**src/rtl/enemy2_control.sv**
```systemverilog
// ---------------------------------------------------------------------------
// enemy2_control
//
// Control FSM for the second enemy sprite. It sequences the datapath through
// respawn, colour load, a 4x4 sprite draw, an on-screen hold, an erase, and a
// one-row move. After each move it checks whether the enemy has reached the
// bottom limit and, if so, respawns it. The draw and erase phases share the
// VGA write port through a plot arbiter, so they only advance on a grant.
//
// Parameters
//   DELAY_TICKS : delay_cnt value that ends the on-screen hold
//   Y_LIMIT     : top-row Y at or beyond which the enemy respawns
//
// Ports
//   clock        : system clock, all state changes on its rising edge
//   resetn       : synchronous active-low reset
//   go           : start the animation, looked at only while idle
//   gnt          : VGA write grant from the shared plot arbiter
//   cnt          : 4x4 sprite pixel index from the datapath
//   delay_cnt    : delayed frame counter from the datapath
//   y_in         : current sprite top-row Y from the datapath
//   hit          : (only with ENEMY2_CTRL_HIT_EN) enemy was hit, erase early
//   loadX/loadY/load_colour/load_black : datapath load strobes
//   en_counter/en_delay_counter        : datapath counter enables
//   reset_delay  : active-low clear of the delayed counter
//   req          : plot request to the arbiter
//   plot         : VGA write enable
//   respawned    : one-cycle pulse when a new X is loaded
//   dbg_state    : current FSM state, for observation only
//
// Optional feature macro: ENEMY2_CTRL_HIT_EN (adds the hit input).
//
// Handshake: req is held high for the whole of DRAW and ERASE. A pixel is
// written, and cnt advances, only in a cycle where req and gnt are both high;
// with gnt low the FSM waits indefinitely without dropping req.
// ---------------------------------------------------------------------------
module enemy2_control #(
  parameter logic [3:0] DELAY_TICKS = 4'd15,
  parameter logic [6:0] Y_LIMIT     = 7'd116
) (
  input  logic       clock,
  input  logic       resetn,
  input  logic       go,
  input  logic       gnt,
  input  logic [3:0] cnt,
  input  logic [3:0] delay_cnt,
  input  logic [6:0] y_in,
`ifdef ENEMY2_CTRL_HIT_EN
  input  logic       hit,
`endif
  output logic       loadX,
  output logic       loadY,
  output logic       load_colour,
  output logic       load_black,
  output logic       en_counter,
  output logic       en_delay_counter,
  output logic       reset_delay,
  output logic       req,
  output logic       plot,
  output logic       respawned,
  output logic [2:0] dbg_state
);

  typedef enum logic [2:0] {
    S_IDLE    = 3'd0,
    S_RESPAWN = 3'd1,
    S_COLOUR  = 3'd2,
    S_DRAW    = 3'd3,
    S_HOLD    = 3'd4,
    S_ERASE   = 3'd5,
    S_MOVE    = 3'd6,
    S_CHECK   = 3'd7
  } state_t;

  state_t state;

  // Last pixel of the 4x4 sprite is being written this cycle.
  logic last_pixel;
  assign last_pixel = gnt && (cnt == 4'd15);

`ifdef ENEMY2_CTRL_HIT_EN
  // Remembers that the current erase was caused by a hit, so the erase
  // finishes into a fresh respawn instead of a move.
  logic hit_pending;
`endif

  always_ff @(posedge clock) begin
    if (!resetn) begin
      state <= S_IDLE;
`ifdef ENEMY2_CTRL_HIT_EN
      hit_pending <= 1'b0;
`endif
    end else begin
      case (state)
        S_IDLE: begin
          if (go) state <= S_RESPAWN;
        end
        S_RESPAWN: begin
          state <= S_COLOUR;
`ifdef ENEMY2_CTRL_HIT_EN
          hit_pending <= 1'b0;
`endif
        end
        S_COLOUR: begin
          state <= S_DRAW;
        end
        S_DRAW: begin
`ifdef ENEMY2_CTRL_HIT_EN
          if (hit) begin
            state       <= S_ERASE;
            hit_pending <= 1'b1;
          end else
`endif
          if (last_pixel) state <= S_HOLD;
        end
        S_HOLD: begin
`ifdef ENEMY2_CTRL_HIT_EN
          if (hit) begin
            state       <= S_ERASE;
            hit_pending <= 1'b1;
          end else
`endif
          if (delay_cnt == DELAY_TICKS) state <= S_ERASE;
        end
        S_ERASE: begin
          if (last_pixel) begin
`ifdef ENEMY2_CTRL_HIT_EN
            state <= hit_pending ? S_RESPAWN : S_MOVE;
`else
            state <= S_MOVE;
`endif
          end
        end
        S_MOVE: begin
          state <= S_CHECK;
        end
        S_CHECK: begin
          // y_in already reflects the row loaded during MOVE.
          if (y_in >= Y_LIMIT) state <= S_RESPAWN;
          else                 state <= S_DRAW;
        end
        default: state <= S_IDLE;
      endcase
    end
  end

  // Moore decode of the state register; only plot and en_counter also look
  // at gnt, so a pixel is never written without the arbiter's grant.
  always_comb begin
    loadX            = 1'b0;
    loadY            = 1'b0;
    load_colour      = 1'b0;
    load_black       = 1'b0;
    en_counter       = 1'b0;
    en_delay_counter = 1'b0;
    reset_delay      = 1'b0;
    req              = 1'b0;
    plot             = 1'b0;
    respawned        = 1'b0;
    case (state)
      S_RESPAWN: begin
        loadX     = 1'b1;
        respawned = 1'b1;
      end
      S_COLOUR: load_colour = 1'b1;
      S_DRAW: begin
        req        = 1'b1;
        plot       = gnt;
        en_counter = gnt;
      end
      S_HOLD: begin
        // Releasing the clear only here makes every hold start from zero.
        en_delay_counter = 1'b1;
        reset_delay      = 1'b1;
      end
      S_ERASE: begin
        req        = 1'b1;
        load_black = 1'b1;
        plot       = gnt;
        en_counter = gnt;
      end
      S_MOVE: loadY = 1'b1;
      default: ;
    endcase
  end

  assign dbg_state = state;

endmodule

```
**config.mk**
```make
export PLATFORM = asap7
export DESIGN_NAME = enemy2_control
export DESIGN_NICKNAME = d
export VERILOG_FILES = /design/src/rtl/enemy2_control.sv
export SDC_FILE = /design/constraint.sdc
export NUM_CORES = 1
export LEC_CHECK = 0
export ABC_AREA = 1
export BUFFER_PORTS_ARGS = -buffer_cell BUFx2_ASAP7_75t_R
export CELL_PAD_IN_SITES_DETAIL_PLACEMENT = 1
export CELL_PAD_IN_SITES_GLOBAL_PLACEMENT = 1
export CORE_MARGIN = 2
export CORE_UTILIZATION = 30
export CORNER = BC
export DETAILED_ROUTE_END_ITERATION = 16
export PLACE_DENSITY_LB_ADDON = 0.25
export SYNTH_ARGS = -nofsm -noshare
export SYNTH_HDL_FRONTEND = slang
export SYNTH_SLANG_ARGS = --single-unit
```
**constraint.sdc**
```tcl
# times in ps, capacitances in fF
create_clock -name clock -period 150 [get_ports clock]
set_input_delay 0 -clock clock [delete_from_list [all_inputs] [get_ports clock]]
set_output_delay 0 -clock clock [all_outputs]
set_load 3 [all_outputs]
```
Word-level counts from Yosys, hierarchy flattened
Cells that the tools add are included.

Bits in registers: 3. Bits in latches: 0. RAM bits: 0. ROM bits: 0. Input bits: 19. Output and inout bits: 13. Logic and storage cells: 32. Memories: 0.

Add/subtract/negate cells: 0. Multipliers: 0. Div/mod/pow operators: 0. $lt $le $gt $ge: 1. Equal/unequal tests: 13. Shift-type cells: 0. Multiplexer cells: 13. Bitwise logic cells: 0. Reduce and logical (&&, ||, !) cells: 4.

Operators with widths (count): $pmux 3 s8 (1); $eq 3x3->1 const B (4); $mux 3 (4); $eq 4x4->1 const B (2); $ne 2x2->1 const B (4); $ge 7x7->1 const B (1); $mux 1 (7); $eq 3x2->1 const B (2); $reduce_and 4->1 (1); $eq 3x1->1 const B (1); $logic_not 3->1 (1); $mux 2 (1); $reduce_or 2->1 (1); $logic_and 1x1->1 (1).

Depth between registers and ports, before layout
Gate-level depths: netlist of the first run.

Depth after elaboration: 4. Depth in mapped cells: 7. Gate-level depth less buffers: 6.

Worst setup path before layout of the first run
No wires, ideal clock.

Path type: flip-flop to flip-flop. From: reg state[0], in the netlist dbg_state[0]. To: reg state[1], in the netlist dbg_state[1]. Library setup time: 15.0 ps. Arrival: 126.5 ps. Required time: 135.0 ps. Setup slack: 8.5 ps. Cell stages (with the launch flop): 8. Buffers on the path: 1. Clock period less this slack: 141.5 ps. Cell sequence: DFFHQNx1 > BUFx6f > INVx5 > NAND3x2 > NAND2x2 > NAND2x2 > NAND3x1 > AOI21x1.

Cells in the longest elaborated chain, start to end: 3. Elaborated cells on any way between the ends: 14. Those cells by class: eq/ne (11); mux (1); reduce/logical (2).

Ends and longest elaborated chain: start, declared (RTL line 75) `state_t state;`; start signal, assigned (RTL line 89) `state <= S_IDLE;`; start signal, assigned (RTL line 96) `if (go) state <= S_RESPAWN;`; start signal, assigned (RTL line 99) `state <= S_COLOUR;`; $eq 3x3->1 (tied with other cells) (RTL line 94) `case (state)`; $ne 2x2->1 (no line); $reduce_and 4->1 (no line).

Parallel ways exist; a longest one is shown, timed or not. A chain may end at the register's enable or synchronous reset.

Final worst setup path of the first run
From: reg state[0], in the netlist dbg_state[0]. To: out plot.

Cells in the longest elaborated chain, start to end: 3. Elaborated cells on any way between the ends: 4. Those cells by class: eq/ne (2); mux (1); reduce/logical (1).

Ends and longest elaborated chain: $eq 3x3->1 / $eq 3x2->1 (equally long branches) (RTL line 160) `case (state)`; $reduce_or 2->1 (no line) (*); $mux 1 (*) (RTL line 160); end, declared (RTL line 59) `output logic plot,`.

Every way passes the cells marked *; elsewhere a longest branch is shown, timed or not.

==> flow_metrics.env, run 1 <==
export IMPL_status="finished clean"
export IMPL_cts_sinks=3
export IMPL_maxCapViolCount=0
export IMPL_total_power_uw=224
export IMPL_htreeDepth=1
export IMPL_worstRegToRegCells=8
export IMPL_yosys_warnings=1
export IMPL_cp_slowest_stage_delay_ps=37
export IMPL_layout_nets=120
export IMPL_synth_avg_cell_area_um2=0.117
export IMPL_grt_pass1_wl_um=318
export IMPL_cts_tree="built"
export IMPL_row_count=16
export IMPL_slew_headroom_pct=89.1
export IMPL_start_util_pct=33.2
export IMPL_path_cells="BUFx6f > INVx5 > NAND3x2 > NAND2x2 > AND2x2 > BUFx3"
export IMPL_use_m2_pct=6.04
export IMPL_postSynth_asyncResetShare_pct=0
export IMPL_insertion_delay_ps=25
export IMPL_busiest_layer="M2"
export IMPL_worstHoldStart="resetn"
export IMPL_cts_clk_slew_worst_paths_ps=7
export IMPL_r2r_slack_ps=6
export IMPL_required_ps=150
export IMPL_die_x_um=8.68
export IMPL_use_m3_pct=5.55
export IMPL_wl_per_cell_um=1.46
export IMPL_largest_reg_flops=3
export IMPL_placed_cell_area_um2=9.49
export IMPL_drv_slew=0
export IMPL_routabilityCongestion=0.491
export IMPL_crit_path_end_kind="output port"
export IMPL_synthesis_nets=75
export IMPL_yosys_top_cells_count="10 x NAND2x1, 8 x NOR2x1, 5 x AOI21x1"
export IMPL_via_count=586
export IMPL_final_util_pct=56.7
export IMPL_clk_path_buf_depth=2
export IMPL_die_h_um=8.68
export IMPL_drc=0
export IMPL_grt_m4_usage_pct=2.02
export IMPL_synthCells=56
export IMPL_grt_overflow_total=0
export IMPL_r2r_start="dbg_state[0]"
export IMPL_hold_worst_slack_ps=3.04
export IMPL_cp_max_fo=5
export IMPL_hold_end="dbg_state[1]"
export IMPL_synth_seq_cells=3
export IMPL_rsz0062_at_grt="no"
export IMPL_synth_area_leader_cell="DFFHQNx1"
export IMPL_peakVddDrop_uv=7140
export IMPL_dieArea_um2=75.4
export IMPL_root_buffer="BUFx2"
export IMPL_synth_top_area_share_pct=13.3
export IMPL_fillCellCount=179
export IMPL_grt_usage_pct=3.36
export IMPL_finalHoldViolations=0
export IMPL_dr_pass1_iters=2
export IMPL_finalSetupViolations=0
export IMPL_totalWireLength_um=193
export IMPL_cts_made_buffers=3
export IMPL_critPathLaunchType="flip-flop"
export IMPL_total_leakage_power_uw=0.00818
export IMPL_criticalPathCategory="reg2out"
export IMPL_max_freq_ghz=6.83
export IMPL_synthTopCellsByArea="DFFHQNx1 13%, NAND2x1 13%, NOR2x1 11%, AOI21x1 8.9%, NAND3x1 7.3%"
export IMPL_port_buffers=29
export IMPL_ys_types=21
export IMPL_tightest_slew_ps=34.8
export IMPL_n_antenna_cell=0
export IMPL_synth_seq_area_share_pct=13.3
export IMPL_cp_arrival_ps=146
export IMPL_grt_pass1_vias=649
export IMPL_detail_route_antenna_nets=0
export IMPL_drive_above_1_share_pct=64.0
export IMPL_critPathTopFamily="simple AND/OR/NAND/NOR gates"
export IMPL_syn_area_um2=6.58
export IMPL_hold_depth=4
export IMPL_cellPowerDensity_nw_per_um2=19900
export IMPL_drtIter0Drc=6
export IMPL_critPathBufInv=3
export IMPL_syn_to_final_growth_pct=70.9
export IMPL_dpl_hpwl_um=162
export IMPL_ios=32
export IMPL_critPathSlowestCell="DFFHQNx1"
export IMPL_fin_area_um2=11.2
export IMPL_final_min_clock_period_ps=146
export IMPL_r2r_end="dbg_state[1]"
export IMPL_coreArea_um2=19.8
export IMPL_clock_skew_ps=0.737
export IMPL_grt_max_degree=6
export IMPL_final_period_utilization_pct=97.6
export IMPL_synth_most_common_cell="NAND2x1"
export IMPL_ys_flop_type="DFFHQNx1"
export IMPL_vias_per_cell=4.44
export IMPL_worstHoldPathType="in2reg"
[cells by family (layout without fill, tap and decap cells)]
logic type             after synthesis  count (layout)  synth area share, %
AOI/OAI and AO/OA                   10              10                 18.6
buffers and inverters               12              56                 15.7
and+or+nand+nor                     31              31                 52.3
DFF                                  3               3                 13.3
[metal layers]
metal	up-vias	wire, um
M7	-	0
M6	0	0
M5	0	19
M4	17	29
M3	36	78
M2	273	66
M1	260	-
[cells in the final DEF (no fill, tap or decap), types with 2 or more instances in the layout]
| cell | count |
|---|---|
| BUFx2 | 31 |
| BUFx3 | 14 |
| NOR2x1 | 8 |
| NAND2x1 | 7 |
| NAND2x2 | 6 |
| AOI21x1 | 5 |
| BUFx6f | 5 |
| AND2x2 | 3 |
| INVx1 | 3 |
| NAND3x1 | 3 |
| DFFHQNx1 | 3 |
| OAI21x1 | 2 |
[timing repair]
action	in CTS	in global routing
pin swaps	4	2
hold buffers	1	0
setup buffers	10	2
setup endpoints to repair	2	5
gates resized for setup	0	6
hold endpoints to repair	2	0
cloned	0	0
[cell type report]
type / instances / area [um2] / share of cell area (%)
inverter: 6 / 0.379 / 3.37
multi-input combinational: 41 / 4.84 / 43.1
sequential: 3 / 0.875 / 7.78
timing repair buffer: 46 / 3.92 / 34.9
tap: 32 / 0.933 / 8.30
clock buffer: 4 / 0.292 / 2.59
[worst max-delay path by stage]
| stage | start | endpoint | slack (ps) | cells after the start |
|---|---|---|---|---|
| 5_1_grt | dbg_state[0] | plot | 0.08 | 6 |
| 4_1_cts | dbg_state[0] | plot | -0.1 | 6 |
| 3_5_place_dp | dbg_state[0] | dbg_state[2] | 9 | 7 |
| 3_3_place_gp | dbg_state[0] | dbg_state[2] | 10 | 7 |
| 2_1_floorplan | dbg_state[0] | dbg_state[1] | 9 | 7 |
| 6_report | dbg_state[0] | plot | 4 | 6 |
[worst min-delay path, delay by kind of cell]
kind | cells | cell delay [ps]
buffers and inverters | 3 | 31
AOI/OAI and AO/OA | 1 | 7
[where the power goes]
group,switching (uW),internal (uW),total (uW)
Sequential,2.24,36.4,38.6
Clock,15.6,34.7,50.4
Combinational,73.5,61.7,135
[through the flow]
step                      cells  TNS (ps)  worst slack, ps
after floorplan              56         0             8.54
after global placement      115         0             9.88
after detailed placement    115         0             8.81
after CTS                   130    -0.179           -0.136
after global routing        132         0           0.0759
final                       132         0             3.64
Power figures use the tool's default switching activity.
==> run 2, diff against run 1 <==
==> constraint.sdc (replaced) <==
# times in ps, capacitances in fF
create_clock -name clock -period 150 [get_ports clock]
set_input_delay 7.5 -clock clock [delete_from_list [all_inputs] [get_ports clock]]
set_output_delay 7.5 -clock clock [all_outputs]
set_load 3 [all_outputs]
==> run 2 against run 1 <==
Effect of this change:
- the flow now finishes with violations (negative setup slack)
- clock skew increased by 0.55 ps
- core utilization increased by 3.3 points
- register-to-register slack worse by 3 ps
- flip-flop and latch count stayed put
- critical path depth unchanged
- sequential power about the same
==> flow_metrics.env, run 2 (synthesis results as in run 1) <==
export IMPL_criticalPathCategory="reg2out"
export IMPL_r2r_slack_ps=3
export IMPL_cts_tree="built"
export IMPL_grt_overflow_total=0
export IMPL_multi_input_area_um2=4.96
export IMPL_status="complete, but fails checks"
export IMPL_largest_reg_flops=3
export IMPL_detail_route_antenna_nets=0
export IMPL_cts_sinks=3
export IMPL_root_buffer="BUFx2"
export IMPL_peakVddDrop_uv=7580
export IMPL_violations="negative setup slack"
export IMPL_dp_cells=115
export IMPL_cts_made_buffers=3
export IMPL_max_freq_ghz=6.61
export IMPL_required_ps=143
export IMPL_r2r_start="dbg_state[2]"
export IMPL_drtIter0Drc=4
export IMPL_port_buffers=29
export IMPL_layout_common_cells="29 x BUFx2, 12 x BUFx3, 9 x BUFx6f, 8 x NAND2x1, 7 x NOR2x1"
export IMPL_drv_slew=0
export IMPL_startpoint="dbg_state[0]"
export IMPL_row_count=16
export IMPL_grt_max_degree=6
export IMPL_total_leakage_power_uw=0.00936
export IMPL_maxCapViolCount=0
export IMPL_clk_path_buf_depth=2
export IMPL_setup_ws_ps=-1.17
export IMPL_n_antenna_cell=0
export IMPL_total_power_uw=231
export IMPL_finalSetupViolations=2
export IMPL_layout_nets=121
export IMPL_clock_skew_ps=1.29
export IMPL_grt_pass1_vias=660
export IMPL_worstHoldStart="resetn"
export IMPL_finalHoldViolations=0
export IMPL_worstHoldPathType="in2reg"
export IMPL_drc=0
export IMPL_crit_path_end_kind="output port"
export IMPL_fillCellCount=172
export IMPL_dieArea_um2=75.4
export IMPL_wl_per_cell_um=1.50
export IMPL_dr_pass1_iters=2
export IMPL_cts_clk_slew_worst_paths_ps=8
export IMPL_routabilityCongestion=0.490
export IMPL_dpl_hpwl_um=159
export IMPL_tightest_slew_ps=35.4
export IMPL_grt_pass1_wl_um=321
export IMPL_layout_cells_most_common="BUFx2"
export IMPL_die_x_um=8.68
export IMPL_worstSetupEndpoint="plot"
export IMPL_syn_to_final_growth_pct=80.9
export IMPL_final_cells=133
export IMPL_htreeDepth=1
export IMPL_totalWireLength_um=199
export IMPL_final_period_utilization_pct=101
export IMPL_slew_headroom_pct=88.9
export IMPL_via_count=609
export IMPL_worstRegToRegCells=7
export IMPL_cp_arrival_ps=144
export IMPL_insertion_delay_ps=26
export IMPL_start_util_pct=33.2
export IMPL_drive_above_1_share_pct=64.4
export IMPL_final_min_clock_period_ps=151
export IMPL_regArea_um2=0.875
export IMPL_rsz0062_at_grt="yes"
export IMPL_hold_worst_slack_ps=9.99
export IMPL_r2r_end="dbg_state[1]"
export IMPL_critPathLaunchType="flip-flop"
export IMPL_cellPowerDensity_nw_per_um2=19400
export IMPL_ios=32
export IMPL_cp_max_fo=4
export IMPL_final_util_pct=60.0
export IMPL_coreArea_um2=19.8
export IMPL_setup_tns_ps=-1.93
export IMPL_die_h_um=8.68
export IMPL_grt_usage_pct=3.44
export IMPL_vias_per_cell=4.58
==> run 2: changes by cell type in the layout (fill, tap and decap cells not counted), sizes merged <==
cell,previous run,this run
BUF,50,51
==> run 2: cell type report <==
| cell class | count | area share [%] |
|---|---|---|
| Multi-Input combinational cell | 41 | 41.7 |
| Inverter | 6 | 3.31 |
| Clock buffer | 4 | 2.45 |
| Sequential cell | 3 | 7.35 |
| Tap cell | 32 | 7.84 |
| Timing Repair Buffer | 47 | 37.4 |
==> run 2: repair_timing <==
| action | CTS | global route |
|---|---|---|
| setup endpoints to repair | 3 | 8 |
| setup buffers | 12 | 1 |
| pin swaps | 5 | 3 |
| endpoints found under the hold margin | 2 | 0 |
| gates resized for setup | 14 | 6 |
| hold buffers | 1 | 0 |
==> run 2: through the flow <==
stage | area [um2] | setup WS (ps)
after floorplan | 6.58 | 7.13
after global placement | 9.49 | 9.86
after detailed placement | 9.49 | 9.38
after CTS | 11.5 | -0.376
after global routing | 11.9 | -5.79
final | 11.9 | -1.17
==> run 2: worst max-delay path, cell delays in order, from the launching register on <==
cell	delay, ps
DFFHQNx1	37
BUFx6f	17
NOR2x2	11
NAND2x2	13
NAND2x2	9
AND2x4	16
BUFx6f	13
==> run 2: worst min-delay path by stage <==
stage | slack [ps] | endpoint | depth (start not counted)
floorplan | 12 | dbg_state[1] | 2
global placement | 26 | dbg_state[1] | 3
detailed placement | 26 | dbg_state[1] | 3
CTS | 10 | dbg_state[1] | 4
global route | 10 | dbg_state[1] | 4
finish | 10 | dbg_state[1] | 4
==> run 2: report_power, final <==
part	internal, uW	total, uW	switching, uW
clock network	34.8	51.3	16.5
registers	36.4	38.6	2.25
logic	66.1	141	75.2
==> run 2: per-layer routing <==
layer	wire length [um]	part of all wire [%]	global-route usage [%]
M5	14	7.0	2.42
M2	65	33	5.62
M7	0	0	0
M3	91	46	6.51
M6	0	0	0
M4	27	14	2.50
==> run 3, diff against run 2 <==
--- a/config.mk
+++ b/config.mk
@@ -5,13 +5,13 @@
 export SDC_FILE = /design/constraint.sdc
 export NUM_CORES = 1
 export LEC_CHECK = 0
-export ABC_AREA = 1
 export BUFFER_PORTS_ARGS = -buffer_cell BUFx2_ASAP7_75t_R
 export CELL_PAD_IN_SITES_DETAIL_PLACEMENT = 1
 export CELL_PAD_IN_SITES_GLOBAL_PLACEMENT = 1
 export CORE_MARGIN = 2
-export CORE_UTILIZATION = 30
+export CORE_UTILIZATION = 26
 export CORNER = BC
+export CTS_BUF_LIST = BUFx4_ASAP7_75t_R
 export DETAILED_ROUTE_END_ITERATION = 16
 export PLACE_DENSITY_LB_ADDON = 0.25
 export SYNTH_ARGS = -nofsm -noshare
==> run 3 against run 2 <==
Effect of this change:
- the run still ends with negative setup slack unresolved
- clock power rose by 53%
- count of clock-buffer cells in the layout did not move
- register-to-register slack barely moved
- critical path depth fell by 2
- sequential power fell by 3%
- synthesized cell count fell by 27%
- critical path type unchanged
- setup slack got worse by 7.7 ps
- non-clock buffer count fell by 8
==> flow_metrics.env, run 3 <==
export IMPL_status="complete, but fails checks"
export IMPL_violations="negative setup slack"
export IMPL_die_h_um=8.16
export IMPL_final_period_utilization_pct=106
export IMPL_cellPowerDensity_nw_per_um2=21000
export IMPL_yosys_warnings=1
export IMPL_cts_made_buffers=3
export IMPL_required_ps=143
export IMPL_worstRegToRegCells=6
export IMPL_r2r_slack_ps=4
export IMPL_detail_route_antenna_nets=0
export IMPL_htreeDepth=1
export IMPL_hold_end="dbg_state[0]"
export IMPL_p_sw_share_pct=26.3
export IMPL_layout_cells_most_common="BUFx2"
export IMPL_insertion_delay_ps=33
export IMPL_drv_slew=0
export IMPL_tightest_slew_ps=31.0
export IMPL_ys_types=21
export IMPL_hold_depth=4
export IMPL_syn_area_um2=4.51
export IMPL_grt_max_degree=11
export IMPL_synthesis_nets=60
export IMPL_grt_usage_pct=2.97
export IMPL_postSynth_asyncResetShare_pct=0
export IMPL_criticalPathCategory="reg2out"
export IMPL_p_seq_share_pct=20.5
export IMPL_synthCells=41
export IMPL_synth_most_common_cell="AND3x1"
export IMPL_rsz0062_at_grt="yes"
export IMPL_root_buffer="BUFx4"
export IMPL_r2r_start="dbg_state[1]"
export IMPL_synth_seq_area_share_pct=19.4
export IMPL_ys_flop_type="DFFHQNx1"
export IMPL_finalSetupViolations=7
export IMPL_drtIter0Drc=2
export IMPL_synth_area_leader_cell="DFFHQNx1"
export IMPL_worstHoldStart="resetn"
export IMPL_cp_arrival_ps=151
export IMPL_start_util_pct=29.0
export IMPL_cts_tree="built"
export IMPL_synth_top_area_share_pct=19.4
export IMPL_synthTopCellsByArea="DFFHQNx1 19%, AND3x1 14%, NOR2x1 5.8%, AND5x1 5.2%, OA211x2 5.2%"
export IMPL_drc=0
export IMPL_crit_path_end_kind="output port"
export IMPL_ios=32
export IMPL_via_count=527
export IMPL_synth_avg_cell_area_um2=0.110
export IMPL_largest_reg_flops=3
export IMPL_peakVddDrop_uv=4890
export IMPL_grt_pass1_wl_um=255
export IMPL_grt_pass1_vias=534
export IMPL_internal_power_uw=135
export IMPL_clk_path_buf_depth=2
export IMPL_cts_sinks=3
export IMPL_r2r_end="dbg_state[1]"
export IMPL_total_leakage_power_uw=0.00631
export IMPL_grt_overflow_total=0
export IMPL_vias_per_cell=4.97
export IMPL_dr_pass1_iters=2
export IMPL_port_buffers=29
export IMPL_layout_common_cells="21 x BUFx2, 14 x BUFx3, 7 x AND3x1, 4 x BUFx4, 4 x BUFx6f"
export IMPL_synth_seq_cells=3
export IMPL_dpl_hpwl_um=139
export IMPL_syn_to_final_growth_pct=93.9
export IMPL_drive_above_1_share_pct=73.1
export IMPL_slew_headroom_pct=90.3
export IMPL_switchingPower_uw=48.2
export IMPL_pwr_share_comb_pct=36.8
export IMPL_row_count=14
export IMPL_n_antenna_cell=0
export IMPL_die_x_um=8.16
export IMPL_finalHoldViolations=0
export IMPL_setup_ws_ps=-8.83
export IMPL_post_place_ws_ps=5.62
export IMPL_critPathLaunchType="flip-flop"
export IMPL_final_min_clock_period_ps=159
export IMPL_yosys_top_cells_count="7 x AND3x1, 3 x BUFx2, 3 x DFFHQNx1, 3 x NOR2x1"
export IMPL_routabilityCongestion=0.496
export IMPL_max_freq_ghz=6.30
export IMPL_clock_skew_ps=0.513
export IMPL_cts_clk_slew_worst_paths_ps=7
export IMPL_maxCapViolCount=0
export IMPL_wl_per_cell_um=1.52
export IMPL_setup_tns_ps=-17.7
export IMPL_cp_max_fo=6
export IMPL_worstHoldPathType="in2reg"
export IMPL_totalWireLength_um=161
export IMPL_p_clk_share_pct=42.7
export IMPL_dieArea_um2=66.6
export IMPL_coreArea_um2=15.5
export IMPL_layout_nets=98
run 3: worst max path at each step:
| stage | startpoint | endpoint | slack [ps] | cells after the start |
|---|---|---|---|---|
| after floorplan | dbg_state[2] | plot | 5 | 4 |
| after global placement | dbg_state[0] | dbg_state[1] | 7 | 4 |
| after detailed placement | dbg_state[0] | dbg_state[1] | 6 | 4 |
| after global routing | dbg_state[1] | plot | -11 | 4 |
| after CTS | dbg_state[1] | plot | -8 | 4 |
| final | dbg_state[1] | plot | -9 | 4 |
run 3: layer usage:
metal	GRT usage [%]	routed length (um)	vias up
M7	0	0	-
M6	0	0	0
M5	2.84	23	0
M4	2.62	24	17
M3	5.30	62	35
M2	4.19	50	258
M1	-	-	217
run 3: per-stage QoR:
stage | instances | util, % | total power (uW) | hold slack (ps) | cell area, um2
floorplan | 41 | - | 76.2 | 6.25 | 4.51
global placement | 95 | 46.5 | 95.2 | 23.3 | 7.22
detailed placement | 95 | 46.5 | 95.4 | 23.2 | 7.22
CTS | 105 | 53.4 | 180 | 2.04 | 8.28
global route | 106 | 56.3 | 189 | 2.80 | 8.73
finish | 106 | 56.3 | 183 | 2.14 | 8.73
run 3: cell type report:
type	count	area (um2)
inverter	4	0.233
sequential	3	0.889
tap	28	0.816
fill	136	6.78
clock buffer	4	0.408
multi-input combinational	28	3.05
timing repair buffer	39	3.34
run 3: worst max-delay path, cell delays in order (launching register included):
cell and delay (ps):
DFFHQNx1 38, BUFx6f 16, XOR2x2 26, AND3x1 21, BUFx3 16
run 3: kinds of logic (layout without fill, tap and decap cells):
kind of cell	after synthesis	after routing	share of synthesized area, %
buffers and inverters	10	47	16.8
xor gates and xnor gates	1	1	3.56
AOI/OAI and AO/OA	9	9	22.0
DFF	3	3	19.4
and+or+nand+nor	18	18	38.2
run 3: timing repair:
| item | 4_1_cts | 5_1_grt |
|---|---|---|
| hold buffers | 1 | 0 |
| pin swaps | 1 | 3 |
| resized for setup | 7 | 9 |
| setup endpoints to repair | 8 | 10 |
| endpoints found under the hold margin | 3 | 0 |
| setup buffers | 5 | 1 |
run 3: power by group through the flow:
stage / Combinational, uW / Sequential [uW] / Clock (uW)
2_1_floorplan: 40.8 / 35.3 / 0
3_3_place_gp: 56.9 / 38.3 / 0
3_5_place_dp: 57.1 / 38.4 / 0
4_1_cts: 63.8 / 37.8 / 78.6
5_1_grt: 70.5 / 37.7 / 80.4
6_report: 67.5 / 37.5 / 78.3
